--- src/rtl/tile_step_if.sv ---
// Handshake and board bus between the tile-game step controller and its
// environment (key inputs, wait timer, screen drawer).
interface tile_step_if;
    logic        start;
    logic [3:0]  key;
    logic        wait_done;
    logic        draw_done;
    logic        wait_go;
    logic        draw_req;
    logic [31:0] rows;
    logic [23:0] Q;
    logic        game_over;

    // Environment side: drives buttons, timer and drawer handshakes.
    modport master (
        output start, key, wait_done, draw_done,
        input  wait_go, draw_req, rows, Q, game_over
    );

    // Controller side.
    modport slave (
        input  start, key, wait_done, draw_done,
        output wait_go, draw_req, rows, Q, game_over
    );
endinterface

--- src/rtl/tile_step_ctrl.sv ---
// Step controller for a four-lane falling-tile game.
// Each step reloads the wait timer, collects key presses while the timer runs,
// checks the captured keys against the bottom row, then scrolls the board and
// asks the drawer for a new frame. A wrong key set ends the game with the
// final board left on screen.
module tile_step_ctrl (
    input  logic        clk,
    input  logic        reset,
    tile_step_if.slave  bus
);
    localparam int NUM_LANES = 4;
    localparam int NUM_ROWS  = 8;
    localparam int ROWS_W    = NUM_LANES * NUM_ROWS;

    localparam logic [2:0] S_IDLE  = 3'd0;
    localparam logic [2:0] S_ARM   = 3'd1;
    localparam logic [2:0] S_WAIT  = 3'd2;
    localparam logic [2:0] S_SHIFT = 3'd3;
    localparam logic [2:0] S_DRAW  = 3'd4;
    localparam logic [2:0] S_OVER  = 3'd5;

    localparam logic [23:0] SCORE_MAX = 24'hFFFFFF;
    localparam logic [7:0]  LFSR_SEED = 8'h5A;

    logic [2:0]           state;
    logic [2:0]           state_nxt;
    logic [ROWS_W-1:0]    rows;
    logic [23:0]          score;
    logic [NUM_LANES-1:0] mask;
    logic [NUM_LANES-1:0] key_q;
    logic [NUM_LANES-1:0] key_rise;
    logic [NUM_LANES-1:0] bottom;
    logic [NUM_LANES-1:0] new_row;
    logic [7:0]           lfsr;
    logic                 lfsr_fb;
    logic                 pass;

    // Per-lane rising-edge detect and new-row lane select.
    for (genvar l = 0; l < NUM_LANES; l++) begin : g_lane
        assign key_rise[l] = bus.key[l] & ~key_q[l];
        assign new_row[l]  = (lfsr[1:0] == 2'(l));
    end

    assign bottom  = rows[ROWS_W-1 -: NUM_LANES];
    assign pass    = (mask == bottom);
    // Taps 8,6,5,4 of an 8-bit Fibonacci LFSR.
    assign lfsr_fb = lfsr[7] ^ lfsr[5] ^ lfsr[4] ^ lfsr[3];

    // Next-state decode; each wait state listens to exactly one handshake.
    always_comb begin
        state_nxt = state;
        case (state)
            S_IDLE:  if (bus.start) state_nxt = S_ARM;
            S_ARM:   state_nxt = S_WAIT;
            S_WAIT:  if (bus.wait_done) state_nxt = S_SHIFT;
            S_SHIFT: state_nxt = pass ? S_DRAW : S_OVER;
            S_DRAW:  if (bus.draw_done) state_nxt = S_ARM;
            S_OVER:  if (bus.start) state_nxt = S_ARM;
            default: state_nxt = S_IDLE;
        endcase
    end

    // State, board, score, key capture and LFSR updates.
    always_ff @(posedge clk) begin
        if (reset) begin
            state <= S_IDLE;
            rows  <= '0;
            score <= '0;
            mask  <= '0;
            key_q <= '0;
            lfsr  <= LFSR_SEED;
        end else begin
            state <= state_nxt;
            key_q <= bus.key;
            case (state)
                S_IDLE, S_OVER: begin
                    if (bus.start) begin
                        rows  <= '0;
                        score <= '0;
                    end
                end
                S_ARM: mask <= '0;
                // Edges in the wait_done cycle still count; held keys do not.
                S_WAIT: mask <= mask | key_rise;
                S_SHIFT: begin
                    if (pass) begin
                        rows <= {rows[ROWS_W-NUM_LANES-1:0], new_row};
                        lfsr <= {lfsr[6:0], lfsr_fb};
                        // An empty bottom row matched by no keys scores nothing.
                        if (bottom != '0 && score != SCORE_MAX)
                            score <= score + 24'd1;
                    end
                end
                default: ;
            endcase
        end
    end

    // Handshake outputs are pure state decodes so reset drops them at once.
    assign bus.wait_go   = (state == S_WAIT);
    assign bus.draw_req  = (state == S_DRAW);
    assign bus.game_over = (state == S_OVER);
    assign bus.rows      = rows;
    assign bus.Q         = score;
endmodule
--- src/flat_wrapper.sv ---
// flat-port wrapper written by rule: the top's interface ports become plain ports
module tile_step_ctrl_flat 
  (clk, reset, bus_start, bus_key, bus_wait_done, bus_draw_done, bus_wait_go, bus_draw_req, bus_rows, bus_Q, bus_game_over);
  tile_step_if bus_i ();
  input  logic clk;
  input  logic reset;
  input wire logic [$bits(bus_i.start)-1:0] bus_start;
  input wire logic [$bits(bus_i.key)-1:0] bus_key;
  input wire logic [$bits(bus_i.wait_done)-1:0] bus_wait_done;
  input wire logic [$bits(bus_i.draw_done)-1:0] bus_draw_done;
  output wire logic [$bits(bus_i.wait_go)-1:0] bus_wait_go;
  output wire logic [$bits(bus_i.draw_req)-1:0] bus_draw_req;
  output wire logic [$bits(bus_i.rows)-1:0] bus_rows;
  output wire logic [$bits(bus_i.Q)-1:0] bus_Q;
  output wire logic [$bits(bus_i.game_over)-1:0] bus_game_over;
  assign bus_i.start = bus_start;
  assign bus_i.key = bus_key;
  assign bus_i.wait_done = bus_wait_done;
  assign bus_i.draw_done = bus_draw_done;
  assign bus_wait_go = bus_i.wait_go;
  assign bus_draw_req = bus_i.draw_req;
  assign bus_rows = bus_i.rows;
  assign bus_Q = bus_i.Q;
  assign bus_game_over = bus_i.game_over;
  tile_step_ctrl u_core (.clk(clk), .reset(reset), .bus(bus_i));
endmodule
--- config.mk ---
export PLATFORM = asap7
export DESIGN_NAME = tile_step_ctrl_flat
export DESIGN_NICKNAME = d
export VERILOG_FILES = /design/src/rtl/tile_step_if.sv /design/src/rtl/tile_step_ctrl.sv /design/src/flat_wrapper.sv
export SDC_FILE = /design/constraint.sdc
export NUM_CORES = 1
export LEC_CHECK = 0
export ABC_AREA = 1
export BUFFER_PORTS_ARGS = -buffer_cell BUFx2_ASAP7_75t_R
export CAP_MARGIN = 10
export CORE_AREA = 0.5 0.5 10.7 10.9
export CORNER = BC
export DETAILED_ROUTE_END_ITERATION = 12
export DIE_AREA = 0 0 11.2 11.4
export GPL_TIMING_DRIVEN = 0
export PLACE_DENSITY = 0.84
export SLEW_MARGIN = 20
export SYNTH_ARGS = -nofsm -noshare
export SYNTH_HDL_FRONTEND = slang
export SYNTH_SLANG_ARGS = --single-unit
--- constraint.sdc ---
# times in ps, capacitances in fF
create_clock -name clk -period 310 [get_ports clk]
set_clock_uncertainty 10 [all_clocks]
set_input_delay 46.5 -clock clk [delete_from_list [all_inputs] [get_ports clk]]
set_output_delay 46.5 -clock clk [all_outputs]
set_load 0.5 [all_outputs]
--- asap7_excerpts/config.mk ---
# Excerpt of asap7/config.mk
# The design's config.mk overrides what is set with ?=.
export DONT_USE_CELLS          = *x1p*_ASAP7* *xp*_ASAP7*
export DONT_USE_CELLS          += SDF* ICG*
export IO_PLACER_H             ?= M4
export IO_PLACER_V             ?= M5
export MIN_ROUTING_LAYER       ?= M2
export MIN_CLK_ROUTING_LAYER   ?= M4
export MAX_ROUTING_LAYER       ?= M7
--- asap7_excerpts/tech.lef ---
# Excerpt of asap7/lef/asap7_tech_1x_201209.lef
LAYER M1
  TYPE ROUTING ;
  DIRECTION VERTICAL ;
  PITCH 0.036 ;
  WIDTH 0.018 ;
END M1
LAYER M2
  TYPE ROUTING ;
  DIRECTION HORIZONTAL ;
  WIDTH 0.018 ;
  PITCH 0.045 0.036 ;
END M2
LAYER M3
  TYPE ROUTING ;
  DIRECTION VERTICAL ;
  PITCH 0.036 ;
  WIDTH 0.018 ;
END M3
LAYER M4
  TYPE ROUTING ;
  DIRECTION HORIZONTAL ;
  PITCH 0.048 ;
  WIDTH 0.024 ;
END M4
LAYER M5
  TYPE ROUTING ;
  DIRECTION VERTICAL ;
  PITCH 0.048 ;
  WIDTH 0.024 ;
END M5
LAYER M6
  TYPE ROUTING ;
  DIRECTION HORIZONTAL ;
  PITCH 0.064 ;
  WIDTH 0.032 ;
END M6
LAYER M7
  TYPE ROUTING ;
  DIRECTION VERTICAL ;
  PITCH 0.064 ;
  WIDTH 0.032 ;
  TYPE ROUTING ;
  DIRECTION VERTICAL ;
END M7
# Excerpt of asap7/lef/asap7sc7p5t_28_R_1x_220121a.lef
SITE asap7sc7p5t
  CLASS CORE ;
  SIZE 0.054 BY 0.270 ;
END asap7sc7p5t
--- asap7_excerpts/setRC.tcl ---
# Excerpt of asap7/setRC.tcl
# Resistance in kohm and capacitance in fF, per um of wire. Final timing uses extracted values instead.
set_layer_rc -layer M2 -resistance 4.62311E-02 -capacitance 1.84542E-01
set_layer_rc -layer M3 -resistance 3.63251E-02 -capacitance 1.53955E-01
set_layer_rc -layer M4 -resistance 2.03083E-02 -capacitance 1.89434E-01
set_layer_rc -layer M5 -resistance 1.93005E-02 -capacitance 1.71593E-01
set_layer_rc -layer M6 -resistance 1.18619E-02 -capacitance 1.76146E-01
set_layer_rc -layer M7 -resistance 1.25311E-02 -capacitance 1.47030E-01
set_wire_rc -signal -resistance 3.23151E-02 -capacitance 1.73323E-01
set_wire_rc -clock -resistance 5.13971E-02 -capacitance 1.44549E-01
--- asap7_excerpts/cells.lib ---
/* An excerpt, not the whole library; the values are those that the flow read. It holds, for a
   selection of cell families, the type with the most total area after synthesis of run 1. Some
   cells of the worst setup path after layout of run 1 are included. Delay tables are given for some
   arcs of that path. Units and nominal conditions, the same in each file, are given once.
   Everything else is left out. */
/* asap7/lib/NLDM/asap7sc7p5t_AO_RVT_FF_nldm_211120.lib.gz */
library (asap7sc7p5t_AO_RVT_FF_nldm_211120) {
  delay_model : table_lookup;
  capacitive_load_unit (1,ff);
  leakage_power_unit : "1pW";
  time_unit : "1ps";
  voltage_unit : "1V";
  nom_temperature : 0;
  nom_voltage : 0.77;
  operating_conditions (PVT_0P77V_0C) {
    process : 1;
    temperature : 0;
    voltage : 0.77;
  }
  cell (AO21x1_ASAP7_75t_R) {
    area : 0.08748;
    leakage_power () {
      value : 82.0151;
    }
    pin (Y) {
      direction : output;
      function : "(A1 * A2) + (B)";
    }
    pin (A1) {
      direction : input;
      capacitance : 0.620008;
    }
    pin (A2) {
      direction : input;
      capacitance : 0.634173;
    }
    pin (B) {
      direction : input;
      capacitance : 0.634463;
    }
  }
}
/* asap7/lib/NLDM/asap7sc7p5t_INVBUF_RVT_FF_nldm_220122.lib.gz */
library (asap7sc7p5t_INVBUF_RVT_FF_nldm_211120) {
  lu_table_template (delay_template_7x7_x1) {
    variable_1 : input_net_transition;
    variable_2 : total_output_net_capacitance;
  }
  cell (BUFx3_ASAP7_75t_R) {
    area : 0.08748;
    pin (Y) {
      direction : output;
      function : "A";
      timing () {
        related_pin : "A";
        timing_sense : positive_unate;
        timing_type : combinational;
        cell_rise (delay_template_7x7_x1) {
          index_1 ("5, 10, 20, 40, 80, 160, 320");
          index_2 ("1.44, 2.88, 5.76, 11.52, 23.04, 46.08, 92.16");
          values ( \
            "11.5991, 13.2707, 16.1685, 21.4832, 31.7658, 52.1587, 92.8633", \
            "13.1278, 14.7776, 17.6644, 22.9715, 33.2555, 53.6453, 94.3518", \
            "15.8255, 17.495, 20.3944, 25.6585, 35.9459, 56.3511, 97.0527", \
            "19.397, 21.1285, 24.0605, 29.4169, 39.6587, 60.0748, 100.767", \
            "24.01, 25.8579, 28.8689, 34.2457, 44.549, 64.9698, 105.804", \
            "29.7434, 31.8028, 35.0564, 40.4207, 50.6544, 71.1613, 111.883", \
            "36.184, 38.5544, 42.1955, 48.0169, 58.3653, 78.6883, 119.356" \
          );
        }
      }
    }
    pin (A) {
      direction : input;
      capacitance : 0.693513;
    }
  }
}
/* asap7/lib/NLDM/asap7sc7p5t_SIMPLE_RVT_FF_nldm_211120.lib.gz */
library (asap7sc7p5t_SIMPLE_RVT_FF_nldm_250407) {
  lu_table_template (delay_template_7x7) {
    variable_1 : input_net_transition;
    variable_2 : total_output_net_capacitance;
  }
  cell (AND3x1_ASAP7_75t_R) {
    area : 0.08748;
    cell_leakage_power : 64.4823;
    leakage_power () {
      value : 64.4823;
    }
    pin (Y) {
      direction : output;
      function : "(A * B * C)";
    }
    pin (A) {
      direction : input;
      capacitance : 0.653322;
    }
    pin (B) {
      direction : input;
      capacitance : 0.612447;
    }
    pin (C) {
      direction : input;
      capacitance : 0.645417;
    }
  }
  cell (NAND2x1_ASAP7_75t_R) {
    area : 0.08748;
    cell_leakage_power : 73.0228;
    leakage_power () {
      value : 73.0228;
    }
    pin (Y) {
      direction : output;
      function : "(!A) + (!B)";
    }
    pin (A) {
      direction : input;
      capacitance : 1.07898;
    }
    pin (B) {
      direction : input;
      capacitance : 1.08055;
    }
  }
  cell (NAND2x2_ASAP7_75t_R) {
    area : 0.1458;
    pin (Y) {
      direction : output;
      function : "(!A) + (!B)";
      timing () {
        related_pin : "A";
        timing_sense : negative_unate;
        timing_type : combinational;
        cell_rise (delay_template_7x7) {
          index_1 ("5, 10, 20, 40, 80, 160, 320");
          index_2 ("1.44, 2.88, 5.76, 11.52, 23.04, 46.08, 92.16");
          values ( \
            "7.70223, 9.71987, 13.6363, 21.3366, 36.6264, 67.135, 128.084", \
            "9.34862, 11.3785, 15.3199, 23.0438, 38.3531, 68.8662, 129.848", \
            "12.2252, 14.6549, 18.7669, 26.515, 41.8539, 72.3806, 133.367", \
            "16.3774, 19.5022, 24.8643, 33.517, 48.88, 79.4439, 140.475", \
            "22.4811, 26.5498, 33.5988, 44.9362, 62.9085, 93.5507, 154.657", \
            "31.7285, 37.1278, 46.3945, 61.2255, 84.9883, 121.485, 183.076", \
            "46.8582, 53.7978, 65.5195, 85.1937, 116.415, 164.683, 238.864" \
          );
        }
      }
    }
    pin (A) {
      direction : input;
      capacitance : 2.09909;
    }
    pin (B) {
      direction : input;
      capacitance : 2.22176;
    }
  }
}
/* asap7/lib/NLDM/asap7sc7p5t_SEQ_RVT_FF_nldm_220123.lib */
library (asap7sc7p5t_SEQ_RVT_FF_nldm_220123) {
  cell (DFFHQNx1_ASAP7_75t_R) {
    area : 0.2916;
    leakage_power () {
      value : 150.698;
    }
    pin (QN) {
      direction : output;
      function : "IQN";
    }
    pin (CLK) {
      direction : input;
      capacitance : 0.52201;
    }
    pin (D) {
      direction : input;
      capacitance : 0.62135;
    }
    ff (IQN,IQNN) {
      clocked_on : "CLK";
      next_state : "!D";
    }
  }
}
# Use of the excerpt's cells after synthesis of run 1
# synth_cell_usage
cell_type	n	total_area_um2
DFFHQNx1	75	21.870
NAND2x1	65	5.686
AO21x1	57	4.986
AND3x1	41	3.587
NAND2x2	2	0.292
BUFx3	3	0.262
other types (22)	254	22.366
all cells	497	59.049

# Slew, load and delay along the final worst setup path of run 1
# With extracted wires. A load is pins plus wire; the timer also models wire resistance, so a delay can differ from the table's value at that load.
# layout_launch
path_type	register to register
launch_clk_at_ps	47.7
# layout_path_arcs
cell_type	pins	edge_in_out	wire_delay_in_ps	in_slew_ps	fanout	load_cap_fF	arc_delay_ps	t_out_ps
DFFHQNx1	CLK to QN	rise to rise	0.0	29.4	3	4.25	52.6	100.3
NOR2x2	A to Y	rise to fall	0.4	34.8	6	6.37	21.1	121.8
NAND2x2	A to Y	fall to rise	0.9	26.3	4	5.57	20.2	142.9
NOR2x2	A to Y	rise to fall	0.6	25.2	4	5.31	17.1	160.5
NAND2x2	A to Y	fall to rise	1.0	21.8	8	8.30	22.2	183.8
OAI21x1	A2 to Y	rise to fall	1.5	33.1	3	3.41	16.3	201.6
AOI21x1	A2 to Y	fall to rise	0.2	23.0	7	6.56	26.2	228.0
BUFx3	A to Y	rise to rise	1.6	45.8	10	14.37	31.3	260.9
NAND3x1	A to Y	rise to fall	2.8	35.3	1	1.24	10.9	274.6
AOI21x1	A2 to Y	fall to rise	0.1	15.6	1	1.04	10.7	285.4
# layout_capture
t_arrival_ps	285.5
required_ps	335.6
setup_slack_ps	50.1

==> results of run 1 <==
==> routing by layer <==
layer	track usage [%]	wire [um]	part of all wire (%)
M7	0	0	0
M2	25.7	424	38
M5	3.54	28	2.5
M4	2.35	111	9.8
M6	0	0	0
M3	22.7	565	50
==> worst max path at each step <==
stage	start	end
after global routing	u_core.bus.Q[1]	u_core.bus.Q[10]
after detailed placement	u_core.bus.Q[0]	u_core.bus.Q[14]
after floorplan	u_core.bus.Q[0]	u_core.bus.Q[13]
after global placement	u_core.bus.Q[0]	u_core.bus.Q[12]
final	u_core.bus.Q[0]	u_core.bus.Q[14]
after CTS	u_core.bus.Q[1]	u_core.bus.Q[10]
==> synthesized netlist by cell type, drive strengths merged (2+ instances only) <==
library cell / count
AND2: 11
AND3: 41
AO21: 57
AOI21: 33
AOI211: 2
BUF: 27
DFFHQN: 75
INV: 81
NAND2: 67
NAND3: 12
NOR2: 41
NOR3: 2
OA21: 12
OA211: 4
OAI21: 12
OR2: 2
OR4: 3
XNOR2: 4
XOR2: 7
==> cell usage in the layout, fill, tap and decap left out, types with 7 or more instances in the layout <==
| cell type | instances |
|---|---|
| BUFx2 | 102 |
| INVx1 | 80 |
| DFFHQNx1 | 75 |
| NAND2x1 | 65 |
| AO21x1 | 57 |
| AND3x1 | 41 |
| NOR2x1 | 39 |
| AOI21x1 | 33 |
| NAND3x1 | 12 |
| OA21x2 | 12 |
| OAI21x1 | 12 |
| AND2x2 | 11 |
| XOR2x2 | 7 |
==> critical path: stages, from the launching register on <==
cell      delay (ps)
DFFHQNx1          53
NOR2x2            21
NAND2x2           20
NOR2x2            17
NAND2x2           22
OAI21x1           16
AOI21x1           26
BUFx3             31
NAND3x1           11
AOI21x1           11
==> cells by family (layout without fill, tap and decap cells) <==
group	Yosys count	in the layout	synth area share, %
and+or+nand+nor	181	181	29.0
AOI/OAI and AO/OA	122	122	21.4
buffers and inverters	108	194	9.56
xor gates and xnor gates	11	11	2.99
DFF	75	75	37.0
==> where the power goes <==
group          switching, uW  internal, uW
Sequential              50.2           470
Combinational            284           236
Clock                    141          79.6
==> area by class of cell <==
| cell class | count | share of cell area, % |
|---|---|---|
| Sequential cell | 75 | 32.3 |
| Multi-Input combinational cell | 314 | 46.5 |
| Tap cell | 76 | 3.27 |
| Clock buffer | 11 | 1.48 |
| Buffer | 27 | 3.08 |
| Timing Repair Buffer | 70 | 7.53 |
| Clock inverter | 5 | 0.624 |
| Inverter | 81 | 5.25 |
==> flip-flops by register name, indices dropped and copies added (netlist names) <==
register and flops:
u_core.lfsr 8, u_core.bus.rows 32, u_core.bus.Q 24, u_core.state 3
u_core.key_q 4, u_core.mask 4
==> metrics by stage <==
stage          instances  area (um2)  setup WS, ps  hold WS [ps]  util [%]
4_1_cts              659        67.8          55.6          8.56      65.1
6_report             659        67.8          50.1          10.1      65.1
3_3_place_gp         639        66.1          58.4          27.6      63.4
3_5_place_dp         639        66.1          55.5          27.7      63.4
5_1_grt              659        67.8          40.6          6.66      65.1
2_1_floorplan        497        59.0          80.1          26.5         -
==> results.json, run 1 <==
{
  "numCtsBuffers": 9,
  "synthTopCellsByArea": "DFFHQNx1 37%, NAND2x1 9.6%, AO21x1 8.4%",
  "place.gp.congestion": 0.545,
  "end_kind": "flip-flop",
  "drv_cap": 0,
  "hold_end": "u_core.bus.Q[6]",
  "yosysSeqAreaShare_pct": 37.0,
  "fp.dieW_um": 11.2,
  "slew_violations": 0,
  "slew_headroom_pct": 83.5,
  "yosysWarningCount": 1,
  "clkTransAtPathRegs_ps": 30,
  "grt.overflow.total": 0,
  "hpwl_um": 842,
  "cp.arrival_ps": 286,
  "cts_max_level": 3,
  "viasPerCell": 6.55,
  "cts.path.max_buffers": 2,
  "num_antenna_cells": 0,
  "cts_root_buf": "BUFx2",
  "grt_pass1_vias": 4133,
  "hold_viol": 0,
  "register_area_um2": 21.9,
  "fmax_mhz": 3850,
  "syn_area_per_cell_um2": 0.119,
  "ys_ff_latch": 75,
  "crit_required_ps": 336,
  "wl_per_cell_um": 1.71,
  "cts_resized": 0,
  "clk_latency_ps": 48,
  "min_period_ps": 260,
  "rsz0062_at_grt": "no",
  "reg2reg_to": "u_core.bus.Q[14]",
  "irDropWorstVdd_v": 0.00816,
  "coreArea_um2": 104,
  "pwr_density_cell_nw_per_um2": 18600,
  "drc": 0,
  "cts_tree": "built",
  "grt_start_max_net_pins": 14,
  "crit_type": "reg2reg",
  "critPathLaunchType": "flip-flop",
  "grt_pass1_wl_um": 1860,
  "nFillCells": 540,
  "nets": 587,
  "path_max_fanout": 10,
  "syn_area_um2": 59.0,
  "finalWirelength_um": 1130,
  "hold_class": "in2reg",
  "dieArea_um2": 128,
  "ant_nets": 0,
  "cts_sinks": 75,
  "rr_worst_depth": 9,
  "port_buffers": 66,
  "syn_inst": 497,
  "die_h_um": 11.4,
  "final.setup.tns_ps": 0,
  "finalSetupViolCount": 0,
  "drt_pass1_iterations": 4,
  "drive_above_1_share_pct": 27.1,
  "grtUsageTotal_pct": 11.1,
  "vias": 4319,
  "hold_depth": 3,
  "rr_startpoint": "u_core.bus.Q[0]",
  "worstMarginPinSlew_ps": 52.9,
  "status": "completed",
  "worstHoldStart": "reset",
  "holdBufCountCts": 4,
  "ys.flop_type": "DFFHQNx1",
  "finalCritPeriodShare_pct": 83.8,
  "synthArstFlopShare_pct": 0,
  "rows": 38,
  "r2r_slack_ps": 50,
  "areaGrowthSynthToFinish_pct": 14.8,
  "syn_nets": 506,
  "p_total_uw": 1260,
  "synth_cell_types": 28,
  "yosysTopAreaCell": "DFFHQNx1",
  "drtIter0Drc": 60,
  "multiInputGateArea_um2": 31.5,
  "start_util_pct": 56.7,
  "synth_top_area_share_pct": 37.0,
  "ios": 68,
  "power.leakage_uw": 0.0404,
  "cts_setup_buffers": 0
}
No activity file was read; power rests on OpenSTA's default activity.
==> run 2: changes to the inputs <==
--- a/config.mk
+++ b/config.mk
@@ -8,12 +8,12 @@
 export ABC_AREA = 1
 export BUFFER_PORTS_ARGS = -buffer_cell BUFx2_ASAP7_75t_R
 export CAP_MARGIN = 10
-export CORE_AREA = 0.5 0.5 10.7 10.9
+export CORE_AREA = 0.5 0.5 11.3 11.5
 export CORNER = BC
 export DETAILED_ROUTE_END_ITERATION = 12
-export DIE_AREA = 0 0 11.2 11.4
+export DIE_AREA = 0 0 11.8 12
 export GPL_TIMING_DRIVEN = 0
-export PLACE_DENSITY = 0.84
+export PLACE_DENSITY = 0.8
 export SLEW_MARGIN = 20
 export SYNTH_ARGS = -nofsm -noshare
 export SYNTH_HDL_FRONTEND = slang
==> constraint.sdc (replaced) <==
# times in ps, capacitances in fF
create_clock -name clk -period 210 [get_ports clk]
set_clock_uncertainty 10 [all_clocks]
set_input_delay 31.5 -clock clk [delete_from_list [all_inputs] [get_ports clk]]
set_output_delay 31.5 -clock clk [all_outputs]
set_load 0.5 [all_outputs]
==> run 2 against run 1 <==
  * Sequential power is 47% higher
  * Via count increased by 4.3%
  * Critical path depth is 1 higher
  * Worst setup slack got worse by 54 ps
  * Critical path type unchanged
  * Combinational power is 77% higher
  * First-iteration DRC count increased by 75%
  * Power grew 67%
  * Cell count grew 6.2%
  * Routed wire length increased by 8.1%
  * Die area is 11% higher
  * The run now ends with negative setup slack unresolved
  * Fmax is 22% higher
  * Register-to-register slack got worse by 54 ps
==> results.json, run 2 (synthesized netlist as in run 1, its figures left out) <==
{
  "finalWirelength_um": 1220,
  "wl_per_cell_um": 1.75,
  "mostFrequentLayoutCell": "BUFx2",
  "slew_headroom_pct": 83.2,
  "crit_type": "reg2reg",
  "path_max_fanout": 7,
  "drt_pass1_iterations": 3,
  "cts_tree": "built",
  "rsz0062_at_grt": "yes",
  "hpwl_um": 847,
  "numCtsBuffers": 9,
  "drtIter0Drc": 105,
  "place.gp.congestion": 0.537,
  "critPathLaunchType": "flip-flop",
  "fmax_mhz": 4680,
  "topRoutingLayerUsed": "M5",
  "cp.arrival_ps": 239,
  "grt_pass1_wl_um": 1930,
  "fp.dieW_um": 11.8,
  "rows": 40,
  "cts_max_level": 3,
  "coreArea_um2": 116,
  "wl_m2_um": 440,
  "clk_latency_ps": 48,
  "slew_violations": 0,
  "ant_nets": 0,
  "final.setup.tns_ps": -28.8,
  "finalCritPeriodShare_pct": 102,
  "power.leakage_uw": 0.0476,
  "nFillCells": 576,
  "final_cell_mix": "88 x BUFx2, 75 x INVx1, 71 x DFFHQNx1",
  "nets": 625,
  "cts_sinks": 75,
  "pwr_density_cell_nw_per_um2": 28700,
  "drive_above_1_share_pct": 33.4,
  "m3_length_um": 619,
  "areaGrowthSynthToFinish_pct": 24.3,
  "violations": "negative setup slack",
  "worstMarginPinSlew_ps": 53.6,
  "drc": 0,
  "status": "finished, violations left",
  "viasPerCell": 6.43,
  "fin_ws_ps": -3.81,
  "hold_class": "in2reg",
  "grtUsageTotal_pct": 10.7,
  "ios": 68,
  "grt_pass1_vias": 4216,
  "port_buffers": 66,
  "hold_viol": 0,
  "largest_reg_flops": 32,
  "wl_m4_um": 125,
  "clkTransAtPathRegs_ps": 19,
  "die_h_um": 12,
  "min_period_ps": 214,
  "dpl-instance-area_um2": 66.4,
  "grt.overflow.total": 0,
  "stdcell_area_um2": 73.4,
  "num_antenna_cells": 0,
  "cts_root_buf": "BUFx4",
  "crit_required_ps": 235,
  "drv_cap": 0,
  "cts.path.max_buffers": 2,
  "finalSetupViolCount": 17,
  "vias": 4503,
  "largest-register": "u_core.bus.rows",
  "irDropWorstVdd_v": 0.0141,
  "start_util_pct": 50.9,
  "multiInputGateArea_um2": 31.8,
  "grt_start_max_net_pins": 14,
  "end_kind": "flip-flop",
  "dieArea_um2": 142,
  "register_area_um2": 21.9
}
-- run 2: cell count changes in the layout (fill, tap and decap cells not counted), sizes merged --
cell  delta
INV      -1
BUF     +38
-- run 2: repair_timing --
action                     4_1_cts  5_1_grt
hold buffers                     9        0
cloned                           1        0
setup endpoints to repair       57       46
pin swaps                        8        9
hold endpoints to repair         8        0
gates resized for setup         25       15
setup buffers                   25        7
-- run 2: path summary, 6_finish.rpt --
check,start,endpoint,slack (ps),cells after the start
max,u_core.mask[1],u_core.bus.Q[15],-4,10
min,reset,u_core.bus.Q[3],8,4
max reg2reg,u_core.mask[1],u_core.bus.Q[15],-4,10
min reg2reg,u_core.lfsr[7],u_core.lfsr[7],28,1
-- run 2: report_power, final --
group / switching [uW] / internal, uW / leakage (uW)
Combinational: 460 / 462 / 0.0337
Sequential: 69.7 / 696 / 0.0123
Clock: 207 / 211 / 0.00165
-- run 2: cell type report --
cell class | instances | share of cell area (%)
Clock inverter | 4 | 0.497
Inverter | 81 | 5.01
Tap cell | 80 | 3.18
Multi-Input combinational cell | 314 | 43.3
Clock buffer | 11 | 2.17
Buffer | 27 | 4.33
Sequential cell | 75 | 29.9
Timing Repair Buffer | 108 | 11.6
-- run 2: critical path, stage by stage, from the launching register on --
cell and delay (ps):
DFFHQNx1 46, XNOR2x2 28, NAND2x1 9, NOR2x1 15, AOI21x1 18, AOI21x1 11, BUFx6f 19, INVx4 9
BUFx6f 15, NAND2x1 8, AOI21x1 10
-- run 2: layer usage --
metal | vias to the layer above | track usage [%]
M1 | 1818 | -
M2 | 2382 | 24.4
M3 | 259 | 21.4
M4 | 44 | 2.78
M5 | 0 | 3.60
M6 | 0 | 0
M7 | - | 0
-- run 2: metrics by stage --
step	power (uW)	utilization, %	setup WS, ps	hold WS, ps	std cells
final	2100	63.2	-3.81	8.15	700
after global routing	2170	63.2	-8.72	6.64	700
after CTS	2060	62.1	0.163	6.54	693
after detailed placement	1560	57.2	-38.8	28.1	643
after global placement	1550	57.2	-37.7	27.4	643
after floorplan	1400	-	-16.0	23.7	497
